<file path="src/rtl/core_pkg.sv">
// rtl/core_pkg.sv - shared widths, types and constants for the 14-bit core
package core_pkg;

    localparam int PC_W        = 11;
    localparam int INSTR_W     = 14;
    localparam int STACK_DEPTH = 8;

    typedef logic [PC_W-1:0]    pc_t;
    typedef logic [INSTR_W-1:0] instr_t;

    localparam instr_t NOP_WORD = 14'h0000;

    // Source of the next program counter value
    typedef enum logic [1:0] {
        PC_INC  = 2'd0,
        PC_TGT  = 2'd1,
        PC_POP  = 2'd2,
        PC_HOLD = 2'd3
    } pc_sel_e;

endpackage

</file>
<file path="src/rtl/pc_fetch_unit_if.sv">
// rtl/pc_fetch_unit_if.sv - ROM fetch bus and decode control bundle of the fetch stage
interface pc_fetch_unit_if;
    import core_pkg::*;

    pc_t    Rom_addr_out;
    instr_t Rom_data_in;
    instr_t ir_out;
    pc_t    pc_out;
    logic   hold;
    logic   jump;
    logic   call;
    logic   ret;
    logic   skip;
    pc_t    target_addr;
    logic   stk_ovf;
    logic   stk_unf;

    // Fetch unit side
    modport master (
        output Rom_addr_out,
        input  Rom_data_in,
        output ir_out,
        output pc_out,
        input  hold,
        input  jump,
        input  call,
        input  ret,
        input  skip,
        input  target_addr,
        output stk_ovf,
        output stk_unf
    );

    // ROM / decode side
    modport slave (
        input  Rom_addr_out,
        output Rom_data_in,
        input  ir_out,
        input  pc_out,
        output hold,
        output jump,
        output call,
        output ret,
        output skip,
        output target_addr,
        input  stk_ovf,
        input  stk_unf
    );

endinterface

</file>
<file path="src/rtl/pc_fetch_unit_call_stack.sv">
// rtl/pc_fetch_unit_call_stack.sv - circular hardware return stack with sticky overflow/underflow flags
module call_stack
    import core_pkg::*;
#(
    parameter int DEPTH = STACK_DEPTH
) (
    input  logic clk,
    input  logic rst_n,
    input  logic push,
    input  logic pop,
    input  pc_t  push_data,
    output pc_t  top_data,
    output logic ovf,
    output logic unf
);

    localparam int PTR_W = $clog2(DEPTH);
    localparam logic [PTR_W:0] FULL = DEPTH[PTR_W:0];

    // sp points at the next free slot; when full it also points at the oldest entry
    logic [PTR_W-1:0] sp_q;
    logic [PTR_W-1:0] sp_dec;
    logic [PTR_W:0]   count_q;
    pc_t              mem_q [DEPTH];

    assign sp_dec   = sp_q - PTR_W'(1);
    assign top_data = mem_q[sp_dec];

    // Push overwrites the oldest slot when full; pop on empty still wraps the pointer
    always_ff @(posedge clk or negedge rst_n) begin
        if (!rst_n) begin
            sp_q    <= '0;
            count_q <= '0;
            ovf     <= 1'b0;
            unf     <= 1'b0;
            for (int i = 0; i < DEPTH; i++) begin
                mem_q[i] <= '0;
            end
        end else if (push) begin
            mem_q[sp_q] <= push_data;
            sp_q        <= sp_q + PTR_W'(1);
            if (count_q == FULL) begin
                ovf <= 1'b1;
            end else begin
                count_q <= count_q + 1'b1;
            end
        end else if (pop) begin
            sp_q <= sp_dec;
            if (count_q == '0) begin
                unf <= 1'b1;
            end else begin
                count_q <= count_q - 1'b1;
            end
        end
    end

endmodule

</file>
<file path="src/rtl/pc_fetch_unit.sv">
// rtl/pc_fetch_unit.sv - program counter, next-PC selection and instruction register
module pc_fetch_unit
    import core_pkg::*;
#(
    parameter int     STACK_DEPTH = core_pkg::STACK_DEPTH,
    parameter instr_t NOP_WORD    = core_pkg::NOP_WORD
) (
    input  logic              clk,
    input  logic              rst_n,
    pc_fetch_unit_if.master   bus
);

    pc_t     pc_q;
    pc_t     pc_d;
    instr_t  ir_q;
    instr_t  ir_d;
    pc_sel_e sel;
    pc_t     top_data;
    logic    push;
    logic    pop;

    assign bus.Rom_addr_out = pc_q;
    assign bus.pc_out       = pc_q;
    assign bus.ir_out       = ir_q;

    // Only the winning control input acts, stack side effects included
    assign pop  = !bus.hold && bus.ret;
    assign push = !bus.hold && !bus.ret && bus.call;

    // Priority: hold > ret > call > jump > skip > increment
    always_comb begin
        sel = PC_INC;
        if (bus.hold) begin
            sel = PC_HOLD;
        end else if (bus.ret) begin
            sel = PC_POP;
        end else if (bus.call || bus.jump) begin
            sel = PC_TGT;
        end
    end

    // Next PC and IR; any transfer or skip squashes the word already fetched
    always_comb begin
        pc_d = pc_q;
        ir_d = ir_q;
        case (sel)
            PC_INC: begin
                pc_d = pc_q + PC_W'(1);
                ir_d = bus.skip ? NOP_WORD : bus.Rom_data_in;
            end
            PC_TGT: begin
                pc_d = bus.target_addr;
                ir_d = NOP_WORD;
            end
            PC_POP: begin
                pc_d = top_data;
                ir_d = NOP_WORD;
            end
            default: begin
                pc_d = pc_q;
                ir_d = ir_q;
            end
        endcase
    end

    // PC and IR registers, frozen while hold is asserted
    always_ff @(posedge clk or negedge rst_n) begin
        if (!rst_n) begin
            pc_q <= '0;
            ir_q <= '0;
        end else if (sel != PC_HOLD) begin
            pc_q <= pc_d;
            ir_q <= ir_d;
        end
    end

    call_stack #(
        .DEPTH (STACK_DEPTH)
    ) u_stack (
        .clk       (clk),
        .rst_n     (rst_n),
        .push      (push),
        .pop       (pop),
        .push_data (pc_q),
        .top_data  (top_data),
        .ovf       (bus.stk_ovf),
        .unf       (bus.stk_unf)
    );

endmodule
</file>
<file path="src/flat_wrapper.sv">
// flat-port wrapper written by rule: the top's interface ports become plain ports
module pc_fetch_unit_flat import core_pkg::*;
#(
    parameter int     STACK_DEPTH = core_pkg::STACK_DEPTH,
    parameter instr_t NOP_WORD    = core_pkg::NOP_WORD
)
  (clk, rst_n, bus_Rom_addr_out, bus_Rom_data_in, bus_ir_out, bus_pc_out, bus_hold, bus_jump, bus_call, bus_ret, bus_skip, bus_target_addr, bus_stk_ovf, bus_stk_unf);
  pc_fetch_unit_if bus_i ();
  input  logic clk;
  input  logic rst_n;
  output wire logic [$bits(bus_i.Rom_addr_out)-1:0] bus_Rom_addr_out;
  input wire logic [$bits(bus_i.Rom_data_in)-1:0] bus_Rom_data_in;
  output wire logic [$bits(bus_i.ir_out)-1:0] bus_ir_out;
  output wire logic [$bits(bus_i.pc_out)-1:0] bus_pc_out;
  input wire logic [$bits(bus_i.hold)-1:0] bus_hold;
  input wire logic [$bits(bus_i.jump)-1:0] bus_jump;
  input wire logic [$bits(bus_i.call)-1:0] bus_call;
  input wire logic [$bits(bus_i.ret)-1:0] bus_ret;
  input wire logic [$bits(bus_i.skip)-1:0] bus_skip;
  input wire logic [$bits(bus_i.target_addr)-1:0] bus_target_addr;
  output wire logic [$bits(bus_i.stk_ovf)-1:0] bus_stk_ovf;
  output wire logic [$bits(bus_i.stk_unf)-1:0] bus_stk_unf;
  assign bus_Rom_addr_out = bus_i.Rom_addr_out;
  assign bus_i.Rom_data_in = bus_Rom_data_in;
  assign bus_ir_out = bus_i.ir_out;
  assign bus_pc_out = bus_i.pc_out;
  assign bus_i.hold = bus_hold;
  assign bus_i.jump = bus_jump;
  assign bus_i.call = bus_call;
  assign bus_i.ret = bus_ret;
  assign bus_i.skip = bus_skip;
  assign bus_i.target_addr = bus_target_addr;
  assign bus_stk_ovf = bus_i.stk_ovf;
  assign bus_stk_unf = bus_i.stk_unf;
  pc_fetch_unit #(.STACK_DEPTH(STACK_DEPTH), .NOP_WORD(NOP_WORD)) u_core (.clk(clk), .rst_n(rst_n), .bus(bus_i));
endmodule
</file>
<file path="config.mk">
export PLATFORM = asap7
export DESIGN_NAME = pc_fetch_unit_flat
export DESIGN_NICKNAME = d
export VERILOG_FILES = /design/src/rtl/core_pkg.sv /design/src/rtl/pc_fetch_unit_if.sv /design/src/rtl/pc_fetch_unit_call_stack.sv /design/src/rtl/pc_fetch_unit.sv /design/src/flat_wrapper.sv
export SDC_FILE = /design/constraint.sdc
export NUM_CORES = 1
export LEC_CHECK = 0
export BUFFER_PORTS_ARGS = -buffer_cell BUFx3_ASAP7_75t_R
export CORE_AREA = 1 1 13.6 13.8
export CORNER = BC
export CTS_BUF_LIST = BUFx4_ASAP7_75t_R
export CTS_CLUSTER_SIZE = 40
export DETAILED_ROUTE_END_ITERATION = 10
export DIE_AREA = 0 0 14.6 14.8
export PLACE_DENSITY = 0.86
export SLEW_MARGIN = 20
export SYNTH_ARGS = -nofsm -noshare
export SYNTH_HDL_FRONTEND = slang
export SYNTH_SLANG_ARGS = --single-unit
</file>
<file path="constraint.sdc">
# times in ps, capacitances in fF
create_clock -name clk -period 480 [get_ports clk]
set_input_delay 96 -clock clk [delete_from_list [all_inputs] [get_ports clk]]
set_output_delay 96 -clock clk [all_outputs]
set_load 2 [all_outputs]
</file>
==> out/results.ini <==
[routing]
wl_mm = 2.01
viasPerCell = 7.52
drt_iter0_drc = 203
drtPass1Iterations = 4
detail_route.wl_per_cell_um = 2.30
ant_nets = 0
vias = 6582
drc = 0

[timing]
fin_crit_ps = 342
rsz0062_at_grt = no
relSlewSlack = 0.350
finClkSkew_ps = 3.78
worst_slew_pin_slew_ps = 208
finalCritPeriodShare = 0.713
maxClockFrequency_mhz = 2920
final_max_slew_viol_count = 0
tns_ps = 0
finalHoldViolations = 0
setup_viol = 0

[critical_path]
crit_fanout = 22
r2r_slack_ps = 138
reg2regPathDepth = 4
critPathKind = reg -> reg
cp.arrival_ps = 383
r2r_start = u_core.u_stack.sp_q[0]$_DFFE_PN0P_
reg2reg_to = u_core.u_stack.mem_q[31]$_DFFE_PN0P_
setup.worst_path.start_class = register
end_kind = register
worst_ep_required_time_ps = 520

[power]
peakVddDrop_mv = 4.58
pwr-share-clk = 0.130
pwr-share-seq = 0.409
power.density_mw_per_mm2 = 17700
intPower_mw = 1.17
p_comb_frac = 0.460
p_sw_frac = 0.374
p_leak_nw = 51.4
power.switching_mw = 0.702

[clock_tree]
hold_buffers = 0
cts_buffer_depth = 2
clk_pin_slew_ps = 15
h-tree-depth = 4
cts_root_buf = BUFx4
cts.sinks = 122
cts_made_buffers = 17
cts_tree = done
cts_resized = 0
insertion_delay_ps = 55
postCtsSetupBuffers = 0

[die]
fp-row-count = 47
die_y_um = 14.8
coreArea_um2 = 159
pin_count = 70
start_util = 0.584
die_area_um2 = 216
die_x_um = 14.6

[grt]
grt_overflow = 0
first_global_vias = 5951
grt_usage = 0.117
grt_first_pass_wirelength_mm = 3.12
grt_max_degree = 68

[placement]
post_dp_cell_area_um2 = 103
dp_hpwl_mm = 1.39
gp_congestion = 0.577
io_buffers = 69

[run]
cap_violations = 0

[synthesis]
yosysSeqAreaShare = 0.498
synth_ff_type = DFFASRHQNx1
ys_warn_count = 1
netlist_area_um2 = 92.8
synth_cells = 610
synthArstFlopShare = 1.00
synth_cell_type_count = 33
syn_area_per_cell_um2 = 0.152
ys_ff_latch = 122

[layout]
final_cell_area_um2 = 106
syn2layout_area_growth_pct = 14.1
drive_above_1_share = 0.342
antenna_cells = 0
nets = 801

[outcome]
run_status = completed

[min_path]
hold_path_class = reg -> reg
hp-start = u_core.bus.Rom_addr_out[10]$_DFFE_PN0P_
hold_end = u_core.bus.Rom_addr_out[10]$_DFFE_PN0P_
hold_depth = 1

-- layer usage --
| layer | share of wire | global-route usage | wire (µm) |
|---|---|---|---|
| M5 | 0.027 | 0.0355 | 55 |
| M3 | 0.51 | 0.241 | 1040 |
| M4 | 0.14 | 0.0353 | 287 |
| M2 | 0.31 | 0.259 | 634 |
| M6 | 0 | 0 | 0 |
| M7 | 0 | 0 | 0 |
-- placed cells by master (no fill, tap or decap), types with 2 or more instances in the layout --
| cell type | count |
|---|---|
| OAI21x1 | 3 |
| AO32x1 | 10 |
| AOI211x1 | 5 |
| DFFASRHQNx1 | 122 |
| BUFx4 | 19 |
| OA222x2 | 6 |
| INVx3 | 2 |
| OAI22x1 | 11 |
| OA22x2 | 7 |
| OA211x2 | 11 |
| OR4x1 | 5 |
| OR3x1 | 14 |
| OA21x2 | 98 |
| AND2x2 | 24 |
| BUFx3 | 71 |
| AO22x1 | 16 |
| AOI221x1 | 2 |
| AO221x1 | 3 |
| NAND2x1 | 103 |
| TIEHIx1 | 122 |
| AO21x1 | 32 |
| OR2x2 | 3 |
| XNOR2x2 | 10 |
| NOR2x1 | 9 |
| INVx2 | 10 |
| AND3x1 | 7 |
| AOI22x1 | 2 |
| INVx1 | 46 |
-- logic make-up after synthesis --
logic type      share of synthesized area
flops                               0.498
fa+ha+maj                         0.00220
other cells                      0.000471
buf+inv                            0.0650
compound gates                      0.258
xor+xnor                           0.0190
simple gates                        0.158
-- flip-flops by register name, indices dropped and copies added (netlist names) --
name / flops
u_core.u_stack.sp_q: 3
u_core.bus.ir_out: 14
u_core.u_stack.mem_q: 88
u_core.u_stack.count_q: 4
u_core.bus.Rom_addr_out: 11
u_core.u_stack.ovf: 1
u_core.u_stack.unf: 1
-- cell type report --
cell class	count	area, µm²
clock inverters	13	0.816
fillers	805	53.0
tie cells	122	5.34
repair buffers	72	6.36
clock buffers	19	1.94
multi-input cells	387	40.5
flip-flops and latches	122	46.2
well taps	94	2.74
inverters	46	2.01
-- Yosys cell counts, drive strengths merged (9+ instances only) --
master | n | area (µm²)
BUF | 54 | 4.02
AO21 | 32 | 2.80
AND2 | 24 | 2.10
NAND2 | 103 | 9.01
AO22 | 16 | 2.10
OAI22 | 11 | 1.60
OA21 | 98 | 10.0
INV | 46 | 2.01
XNOR2 | 10 | 1.60
DFFASRHQN | 122 | 46.2
AO32 | 10 | 1.17
OR3 | 14 | 1.22
OA211 | 11 | 1.28
NOR2 | 9 | 0.787
-- worst max-delay path by stage --
stage	from	endpoint	slack, ps
finish	u_core.u_stack.sp_q[0]$_DFFE_PN0P_	u_core.u_stack.mem_q[31]$_DFFE_PN0P_	138
global route	u_core.u_stack.sp_q[0]$_DFFE_PN0P_	u_core.u_stack.mem_q[29]$_DFFE_PN0P_	133
CTS	u_core.u_stack.sp_q[0]$_DFFE_PN0P_	u_core.u_stack.mem_q[29]$_DFFE_PN0P_	149
detailed placement	bus_hold	u_core.u_stack.mem_q[32]$_DFFE_PN0P_	140
global placement	bus_hold	u_core.u_stack.mem_q[29]$_DFFE_PN0P_	145
floorplan	bus_ret	u_core.u_stack.mem_q[38]$_DFFE_PN0P_	220
-- worst max-delay path: stages, from the launching register on --
cell	delay, ps
DFFASRHQNx1	91
INVx1	62
NAND2x1	52
OR3x1	76
OA21x2	32
-- power groups by stage --
stage | Sequential, mW | Combinational, mW | Clock, mW
final | 0.767 | 0.862 | 0.244
after global routing | 0.774 | 0.892 | 0.258
after CTS | 0.764 | 0.857 | 0.245
after detailed placement | 0.773 | 0.852 | 0
after global placement | 0.770 | 0.842 | 0
after floorplan | 0.727 | 0.765 | 0
-- per-stage QoR --
stage               hold WS, ps  setup WS (ps)  std cells  power, mW   util
floorplan                  37.4            220        731       1.49      -
global placement           38.2            145        843       1.61  0.649
detailed placement         39.4            140        843       1.63  0.649
CTS                        39.9            149        875       1.87  0.667
global route               41.4            133        875       1.92  0.667
finish                     40.0            138        875       1.87  0.667
(Power assumes the default switching activity.)
